### src/rtl/spi_shift_engine_if.sv
// Parallel-side bus of the SPI shift engine: frame control, baud strobes,
// serial pins and the receive result.
interface spi_shift_engine_if #(
   parameter int DW = 8,
   parameter int CW = $clog2(DW)
);
   logic          ss_i;
   logic          start_i;
   logic          cpha_i;
   logic          lsbfe_i;
   logic [CW-1:0] frame_len_i;
   logic          launch_i;
   logic          sample_i;
   logic [DW-1:0] data_mosi_i;
   logic          miso_i;
   logic          mosi_o;
   logic [DW-1:0] data_miso_o;
   logic          rx_valid_o;
   logic          busy_o;
   logic          abort_o;

   modport master (
      output ss_i, start_i, cpha_i, lsbfe_i, frame_len_i, launch_i, sample_i,
             data_mosi_i, miso_i,
      input  mosi_o, data_miso_o, rx_valid_o, busy_o, abort_o
   );

   modport slave (
      input  ss_i, start_i, cpha_i, lsbfe_i, frame_len_i, launch_i, sample_i,
             data_mosi_i, miso_i,
      output mosi_o, data_miso_o, rx_valid_o, busy_o, abort_o
   );
endinterface

### src/rtl/spi_shift_engine.sv
// SPI shift engine: shifts one frame of up to DW bits out on mosi_o and in from
// miso_i, paced by external launch/sample strobes; slave select high aborts.
module spi_shift_engine #(
   parameter int DW = 8,
   parameter int CW = $clog2(DW)
) (
   input logic              PCLK,
   input logic              PRESET_n,
   spi_shift_engine_if.slave bus
);
   localparam logic [1:0] IDLE  = 2'd0;
   localparam logic [1:0] SHIFT = 2'd1;
   localparam logic [1:0] DONE  = 2'd2;

   logic [1:0]    state_q, state_d;
   logic [DW-1:0] tx_q, tx_d;
   logic [DW-1:0] rx_q, rx_d;
   logic [DW-1:0] data_miso_q, data_miso_d;
   logic [CW-1:0] len_q, len_d;
   logic [CW:0]   tx_idx_q, tx_idx_d;
   logic [CW:0]   cnt_q, cnt_d;
   logic          lsbfe_q, lsbfe_d;
   logic          mosi_q, mosi_d;
   logic          rx_valid_q, rx_valid_d;
   logic          abort_q, abort_d;

   logic [CW-1:0] len_eff, first_pos, tx_pos, rx_pos;
   logic [DW-1:0] rx_mask;

   always_comb begin
      len_eff   = (bus.frame_len_i > CW'(DW - 1)) ? CW'(DW - 1) : bus.frame_len_i;
      first_pos = bus.lsbfe_i ? '0 : len_eff;
      tx_pos    = lsbfe_q ? tx_idx_q[CW-1:0] : len_q - tx_idx_q[CW-1:0];
      rx_pos    = lsbfe_q ? cnt_q[CW-1:0] : len_q - cnt_q[CW-1:0];
      rx_mask   = '0;
      for (int i = 0; i < DW; i++) begin
         if (i <= int'(len_q)) rx_mask[i] = 1'b1;
      end

      state_d     = state_q;
      tx_d        = tx_q;
      rx_d        = rx_q;
      data_miso_d = data_miso_q;
      len_d       = len_q;
      tx_idx_d    = tx_idx_q;
      cnt_d       = cnt_q;
      lsbfe_d     = lsbfe_q;
      mosi_d      = mosi_q;
      rx_valid_d  = 1'b0;
      abort_d     = 1'b0;

      case (state_q)
         IDLE: begin
            if (bus.start_i && !bus.ss_i) begin
               tx_d    = bus.data_mosi_i;
               rx_d    = '0;
               len_d   = len_eff;
               lsbfe_d = bus.lsbfe_i;
               cnt_d   = '0;
               state_d = SHIFT;
               // Clock phase only matters here: cpha=0 preloads the first bit,
               // so the launch pointer then starts one bit ahead.
               if (!bus.cpha_i) begin
                  mosi_d   = bus.data_mosi_i[first_pos];
                  tx_idx_d = {{CW{1'b0}}, 1'b1};
               end else begin
                  tx_idx_d = '0;
               end
            end
         end
         SHIFT: begin
            if (bus.ss_i) begin
               state_d = IDLE;
               abort_d = 1'b1;
            end else begin
               if (bus.launch_i && (tx_idx_q <= {1'b0, len_q})) begin
                  mosi_d   = tx_q[tx_pos];
                  tx_idx_d = tx_idx_q + 1'b1;
               end
               if (bus.sample_i) begin
                  rx_d[rx_pos] = bus.miso_i;
                  cnt_d        = cnt_q + 1'b1;
                  if (cnt_q == {1'b0, len_q}) begin
                     state_d     = DONE;
                     rx_valid_d  = 1'b1;
                     data_miso_d = rx_d & rx_mask;
                  end
               end
            end
         end
         DONE:    state_d = IDLE;
         default: state_d = IDLE;
      endcase
   end

   always_ff @(posedge PCLK or negedge PRESET_n) begin
      if (!PRESET_n) begin
         state_q     <= IDLE;
         tx_q        <= '0;
         rx_q        <= '0;
         data_miso_q <= '0;
         len_q       <= '0;
         tx_idx_q    <= '0;
         cnt_q       <= '0;
         lsbfe_q     <= 1'b0;
         mosi_q      <= 1'b0;
         rx_valid_q  <= 1'b0;
         abort_q     <= 1'b0;
      end else begin
         state_q     <= state_d;
         tx_q        <= tx_d;
         rx_q        <= rx_d;
         data_miso_q <= data_miso_d;
         len_q       <= len_d;
         tx_idx_q    <= tx_idx_d;
         cnt_q       <= cnt_d;
         lsbfe_q     <= lsbfe_d;
         mosi_q      <= mosi_d;
         rx_valid_q  <= rx_valid_d;
         abort_q     <= abort_d;
      end
   end

   assign bus.mosi_o      = mosi_q;
   assign bus.data_miso_o = data_miso_q;
   assign bus.rx_valid_o  = rx_valid_q;
   assign bus.busy_o      = (state_q == SHIFT);
   assign bus.abort_o     = abort_q;
endmodule

### src/flat_wrapper.sv
// flat-port wrapper written by rule: the top's interface ports become plain ports
module spi_shift_engine_flat 
#(
   parameter int DW = 8,
   parameter int CW = $clog2(DW)
)
  (PCLK, PRESET_n, bus_ss_i, bus_start_i, bus_cpha_i, bus_lsbfe_i, bus_frame_len_i, bus_launch_i, bus_sample_i, bus_data_mosi_i, bus_miso_i, bus_mosi_o, bus_data_miso_o, bus_rx_valid_o, bus_busy_o, bus_abort_o);
  spi_shift_engine_if #(.DW(DW), .CW(CW)) bus_i ();
  input logic PCLK;
  input logic PRESET_n;
  input wire logic [$bits(bus_i.ss_i)-1:0] bus_ss_i;
  input wire logic [$bits(bus_i.start_i)-1:0] bus_start_i;
  input wire logic [$bits(bus_i.cpha_i)-1:0] bus_cpha_i;
  input wire logic [$bits(bus_i.lsbfe_i)-1:0] bus_lsbfe_i;
  input wire logic [$bits(bus_i.frame_len_i)-1:0] bus_frame_len_i;
  input wire logic [$bits(bus_i.launch_i)-1:0] bus_launch_i;
  input wire logic [$bits(bus_i.sample_i)-1:0] bus_sample_i;
  input wire logic [$bits(bus_i.data_mosi_i)-1:0] bus_data_mosi_i;
  input wire logic [$bits(bus_i.miso_i)-1:0] bus_miso_i;
  output wire logic [$bits(bus_i.mosi_o)-1:0] bus_mosi_o;
  output wire logic [$bits(bus_i.data_miso_o)-1:0] bus_data_miso_o;
  output wire logic [$bits(bus_i.rx_valid_o)-1:0] bus_rx_valid_o;
  output wire logic [$bits(bus_i.busy_o)-1:0] bus_busy_o;
  output wire logic [$bits(bus_i.abort_o)-1:0] bus_abort_o;
  assign bus_i.ss_i = bus_ss_i;
  assign bus_i.start_i = bus_start_i;
  assign bus_i.cpha_i = bus_cpha_i;
  assign bus_i.lsbfe_i = bus_lsbfe_i;
  assign bus_i.frame_len_i = bus_frame_len_i;
  assign bus_i.launch_i = bus_launch_i;
  assign bus_i.sample_i = bus_sample_i;
  assign bus_i.data_mosi_i = bus_data_mosi_i;
  assign bus_i.miso_i = bus_miso_i;
  assign bus_mosi_o = bus_i.mosi_o;
  assign bus_data_miso_o = bus_i.data_miso_o;
  assign bus_rx_valid_o = bus_i.rx_valid_o;
  assign bus_busy_o = bus_i.busy_o;
  assign bus_abort_o = bus_i.abort_o;
  spi_shift_engine #(.DW(DW), .CW(CW)) u_core (.PCLK(PCLK), .PRESET_n(PRESET_n), .bus(bus_i));
endmodule
### config.mk
export PLATFORM = ihp-sg13g2
export DESIGN_NAME = spi_shift_engine_flat
export DESIGN_NICKNAME = d
export VERILOG_FILES = /design/src/rtl/spi_shift_engine_if.sv /design/src/rtl/spi_shift_engine.sv /design/src/flat_wrapper.sv
export SDC_FILE = /design/constraint.sdc
export NUM_CORES = 1
export LEC_CHECK = 0
export ABC_AREA = 1
export BUFFER_PORTS_ARGS = -buffer_cell sg13g2_buf_2
export CORE_UTILIZATION = 25
export CTS_CLUSTER_SIZE = 7
export DETAILED_ROUTE_END_ITERATION = 10
export PLACE_DENSITY = 0.51
export SYNTH_ARGS = -nofsm -noshare
export SYNTH_HDL_FRONTEND = slang
export SYNTH_SLANG_ARGS = --single-unit
### constraint.sdc
create_clock -name PCLK -period 1.07 [get_ports PCLK]
set_input_delay 0.2675 -clock PCLK [delete_from_list [all_inputs] [get_ports PCLK]]
set_output_delay 0.2675 -clock PCLK [all_outputs]
set_load 0.05 [all_outputs]
# After elaboration in Yosys (flattened, before gate mapping)
# Index checks and enable logic that the tools add are counted.
[totals]
mem_count = 0
rom_bits = 0
wordCells = 96
latchBits = 0
output_inout_bits = 12
ramBits = 0
reg_bits = 41
[classes]
reduce_logical = 12
n_mux = 46
n_bitwise = 2
multipliers = 0
n_shift = 0
n_eq_ne = 9
n_lt_le_gt_ge = 12
add_sub_neg = 4
n_div = 0
[op_table]
columns = ["cell", "n"]
rows = [
  ["$mux 4", 6],
  ["$mux 8", 3],
  ["$mux 1", 21],
  ["$pmux 4 s2", 2],
  ["$pmux 8 s2", 1],
  ["$le 3x3->1 const A", 4],
  ["$lt 3x4->1 const B", 3],
  ["$reduce_and 4->1", 3],
  ["$mux 3", 3],
  ["$add 4x1->4 const B", 2],
  ["$and 8x8->8", 1],
  ["$bwmux 8", 1],
  ["$mux 2", 4],
  ["$bmux 1 s3", 2],
  ["$le 2x3->1 const A", 2],
  ["$ne 2x2->1 const B", 3],
  ["$sub 3x3->3", 2],
  ["$reduce_and 5->1", 1],
  ["$eq 4x3->1", 1],
  ["$le 4x3->1", 1],
  ["$ne 2x1->1 const B", 2],
  ["$pmux 2 s2", 1],
  ["$demux 1 s3", 1],
  ["$ge 3x1->1 const B", 1],
  ["12 further kinds", 14],
]

# Depth between registers and ports, before layout
[depth]
ltp_word = 10
depth_mapped = 13

# Worst setup path after synthesis
# No wires, ideal clock.
[synth_timing]
kind = "reg2reg"
startpoint = "register u_core.state_q[0]"
endpoint = "register u_core.cnt_q[3]"
synth_period_minus_slack_ps = 1281
t_arrival_ps = 1152
setup_time_ps = 129
slack_ps = -211
t_required_ps = 941
stages_incl_launch_ff = 12
cell_sequence = "dfrbpq_1 > nor2b_2 > inv_2 > nor2_2 > nand2_1 > inv_4 > nor2_2 > nor3_2 > nand2_1 > inv_1 > nor2_1 > nor3_1"
[synth_between]
elab_chain_cells = 3
elab_cells_between_ends = 8
[synth_lines]
columns = ["element", "line_no", "text"]
rows = [
  ["start: declaration", "spi_shift_engine.sv:15", "logic [1:0] state_q, state_d;"],
  ["start signal: assignment", "spi_shift_engine.sv:110", "state_q <= state_d;"],
  ["$eq 2x1->1 (*)", "-", ""],
  ["named net bus_busy_o", "flat_wrapper.sv:23", "output wire logic [$bits(bus_i.busy_o)-1:0] bus_busy_o;"],
  ["$ne 2x2->1 (no source line) / $reduce_bool 2->1 (equally long branches)", "-", ""],
  ["$reduce_and 4->1 (no source line)", "-", ""],
  ["end signal: assignment", "spi_shift_engine.sv:116", "cnt_q <= cnt_d;"],
  ["end: declaration", "spi_shift_engine.sv:21", "logic [CW:0] cnt_q, cnt_d;"],
]
# The timed path passes the listed nets; every way through them passes the cells marked *.
# A chain may end at the register's enable or synchronous reset.

# Final worst setup path
[layout_timing]
startpoint = "register u_core.len_q[1]"
endpoint = "register u_core.data_miso_q[7], in the netlist u_core.bus.data_miso_o[7]"
[layout_between]
elab_chain_cells = 8
elab_cells_between_ends = 13
[layout_lines]
columns = ["element", "line_no", "text"]
rows = [
  ["start: declaration", "spi_shift_engine.sv:19", "logic [CW-1:0] len_q, len_d;"],
  ["start signal: assignment", "spi_shift_engine.sv:114", "len_q <= len_d;"],
  ["$sub 3x3->3", "spi_shift_engine.sv:34", "rx_pos = lsbfe_q ? cnt_q[CW-1:0] : len_q - cnt_q[CW-1:0];"],
  ["$mux 3", "spi_shift_engine.sv:34", ""],
  ["$lt 3x4->1 (implied by the code) / $ge 3x1->1 (equally long branches)", "spi_shift_engine.sv:81", "rx_d[rx_pos] = bus.miso_i;"],
  ["$logic_and 1x1->1 (implied by the code)", "spi_shift_engine.sv:81", ""],
  ["$mux 1 (implied by the code)", "spi_shift_engine.sv:81", ""],
  ["$demux 1 s3", "spi_shift_engine.sv:81", ""],
  ["$bwmux 8", "spi_shift_engine.sv:81", ""],
  ["$and 8x8->8", "spi_shift_engine.sv:86", "data_miso_d = rx_d & rx_mask;"],
  ["end signal: assignment", "spi_shift_engine.sv:113", "data_miso_q <= data_miso_d;"],
  ["end: declaration", "spi_shift_engine.sv:18", "logic [DW-1:0] data_miso_q, data_miso_d;"],
]
# Several ways; a longest one is shown, not always the timed one.

==> run_results.csv <==
group,metric,value,unit
drt,drtIter0Drc,84,
logic_synthesis,syn_nets,325,
floorplan,nWellTaps,0,
placement,gp_congestion,0.481,
worst_setup_path,path_max_fanout,4,
sta,drv_fanout,0,
logic_synthesis,syn_area,0.00424,mm²
status,violations,"negative setup slack",
logic_synthesis,avgSynthCellArea,13.9,µm²
power,power.density,1090,mW/mm²
finish,area_delta_synth_final,29.0,%
drt,drt_wl_total,8770,µm
finish,final_common_cell,"nand2_1",
logic_synthesis,synth.yosys.seq_area_share,47.3,%
min_path,whs_path_depth,3,
sta,setup_violations,21,
logic_synthesis,post_synth_num_cell_types,27,
sta,timing.hold.ws,0.222,ns
cts,clk_pin_slew,0.05,ns
cts,root_buffer,"buf_4",
min_path,hold_start,"bus_data_mosi_i[2]",
finish,fillerInstances,1133,
worst_setup_path,r2r_cells,9,
sta,skew,0.00970,ns
cts,clkLatencyLatePin,0.23,ns
logic_synthesis,synth_top_area_cell,"dfrbpq_1",
sta,fin_crit,1.15,ns
power,p_total,5.96,mW
drt,vias,2270,
grt,grt_max_degree,9,
run,drv_cap,0,
cts,cts_made_buffers,9,
floorplan,floorplan.initialDensity,25.5,%
grt,grt_pass1_vias,2435,
logic_synthesis,ys_warn_count,1,
drt,final_antenna_net_count,0,
floorplan,die_y,165,µm
finish,final_cell_mix,"nand2_1, buf_1, buf_2, nand3_1, dfrbpq_1",
min_path,hold_class,"in2reg",
cts,cts_max_level,3,
cts,cts_tree,"built",
finish,layout.core_utilization,32.9,%
worst_setup_path,reg2reg_from,"u_core.len_q[1]",
drt,dr.pass1.iters,4,
sta,max_freq,867,MHz
worst_setup_path,end_kind,"flop",
sta,relSlewSlack,89.9,%
sta,worst_pin_slew,0.254,ns
grt,grt_usage,4.75,%
finish,antenna_cells,0,
worst_setup_path,crit_start,"u_core.len_q[1]",
sta,tns,-1.03,ns
worst_setup_path,cp.required,1.19,ns
sta,timing.final.crit_share,108,%
cts,clock-sinks,41,
worst_setup_path,r2r_slack,-0.08,ns
grt,antenna_found_initial,0,
placement,port_buffers,31,
drt,drc_errors,0,
finish,fin_nets,439,
grt,grt_first_pass_wirelength,14500,µm
cts,cts_buffer_depth,2,
worst_setup_path,startpoint_type,"flop",
power,leakage,719,nW
status,status,"complete, but fails checks",
floorplan,pin_count,32,
min_path,min_to,"u_core.tx_q[2]",
sta,setup_slack,-0.0838,ns
sta,slew_viol_final,0,
finish,drive_above_1_share,28.3,%
worst_setup_path,r2r-end,"u_core.bus.data_miso_o[7]",
worst_setup_path,worstPathArrival,1.28,ns
floorplan,core,0.0167,mm²
drt,post_drt_wl_per_cell,20.7,µm
sta,timing_hold_violations_final,0,
placement,dp_hpwl,6880,µm
sta,rsz0062_at_grt,"true",
drt,viasPerCell,5.35,
floorplan,die_x,165,µm
grt,grt_overflow,0,
logic_synthesis,synthCells,305,
logic_synthesis,synth_top_area_share,47.3,%
floorplan,dieArea,0.0273,mm²
floorplan,row_count,34,
placement,place_ws,-0.121,ns
power,peakVddDrop,26.5,mV
worst_setup_path,crit_type,"reg2reg",
logic_synthesis,synth_area_leaders,"dfrbpq_1, nand2_1, nand3_1, nor2_1, inv_1",
logic_synthesis,synth-seq-cells,41,
## where the power goes
part	internal (mW)	switching, mW
clock network	0.329	0.389
registers	2.63	0.155
logic	1.03	1.43
## per-stage QoR
step / instances / instance area, µm²
final: 424 / 5470
after global routing: 424 / 5470
after CTS: 420 / 5410
after detailed placement: 398 / 5090
after global placement: 398 / 5090
after floorplan: 305 / 4290
## cell usage after synthesis
cell type / n
mux2_1: 3
dfrbpq_1: 41
inv_2: 8
nand2b_1: 13
and3_1: 1
nor2b_1: 7
nor2_1: 22
nor2_2: 3
a21o_1: 2
and2_1: 1
a21oi_2: 1
nand2_2: 2
nand4_1: 11
nand3_1: 36
nor3_2: 1
inv_1: 27
xnor2_1: 5
nand3b_1: 1
buf_2: 1
nor3_1: 7
o21ai_1: 14
nand2_1: 72
xor2_1: 1
buf_1: 4
inv_4: 3
a21oi_1: 16
nor2b_2: 2
## timing repair
action / in CTS / in global routing
gates resized for setup: 27 / 17
setup endpoints to repair: 22 / 31
setup buffers: 6 / 8
pin swaps: 13 / 16
hold buffers: 0 / 0
## flip-flops by register name, indices dropped and copies added, names as in the netlist
| signal | cells |
|---|---|
| u_core.cnt_q | 4 |
| u_core.lsbfe_q | 1 |
| u_core.bus.mosi_o | 1 |
| u_core.bus.rx_valid_o | 1 |
| u_core.tx_idx_q | 4 |
| u_core.tx_q | 8 |
| u_core.bus.abort_o | 1 |
| u_core.bus.data_miso_o | 8 |
| u_core.len_q | 3 |
| u_core.rx_q | 8 |
| u_core.state_q | 2 |
## final cells by class
cell class | count | area, µm² | area share, %
Timing Repair Buffer | 108 | 947 | 17.3
Clock inverter | 7 | 38.1 | 0.696
Multi-Input combinational cell | 221 | 2090 | 38.2
Sequential cell | 41 | 2020 | 36.9
Clock buffer | 9 | 131 | 2.39
Inverter | 38 | 249 | 4.54
## worst max-delay path by stage
stage | cells past startpoint | slack, ns | endpoint
after floorplan | 11 | -0.19 | u_core.cnt_q[3]
after global placement | 9 | -0.07 | u_core.bus.data_miso_o[2]
after detailed placement | 8 | -0.12 | u_core.bus.data_miso_o[6]
after CTS | 9 | -0.1 | u_core.bus.data_miso_o[7]
after global routing | 9 | -0.20 | u_core.bus.data_miso_o[7]
final | 9 | -0.08 | u_core.bus.data_miso_o[7]
## logic make-up (layout without fill, tap and decap cells)
logic type,Yosys count,in the layout,share of synthesized area (%)
AO/OA/AOI/OAI,33,33,7.36
buffers and inverters,43,162,6.50
multiplexers,3,3,1.28
flip-flops,41,41,47.3
AND/OR/NAND/NOR,179,179,35.5
XOR/XNOR,6,6,2.05
## critical path: stages (launching register included)
cell      delay (ns)
dfrbpq_2        0.20
xnor2_1         0.11
nand2_2         0.09
inv_2           0.04
nand4_1         0.14
nor2b_2         0.14
nand2_2         0.12
nor3_2          0.08
nand3_1         0.09
nand2_1         0.04
## metal layers
metal	vias to the layer above	global-route usage (%)	wire, µm
Metal4	0	0	114
Metal2	974	11.6	4580
Metal3	35	7.79	4070
Metal1	1261	-	-
Metal5	-	0	0
Power figures use the tool's default switching activity.
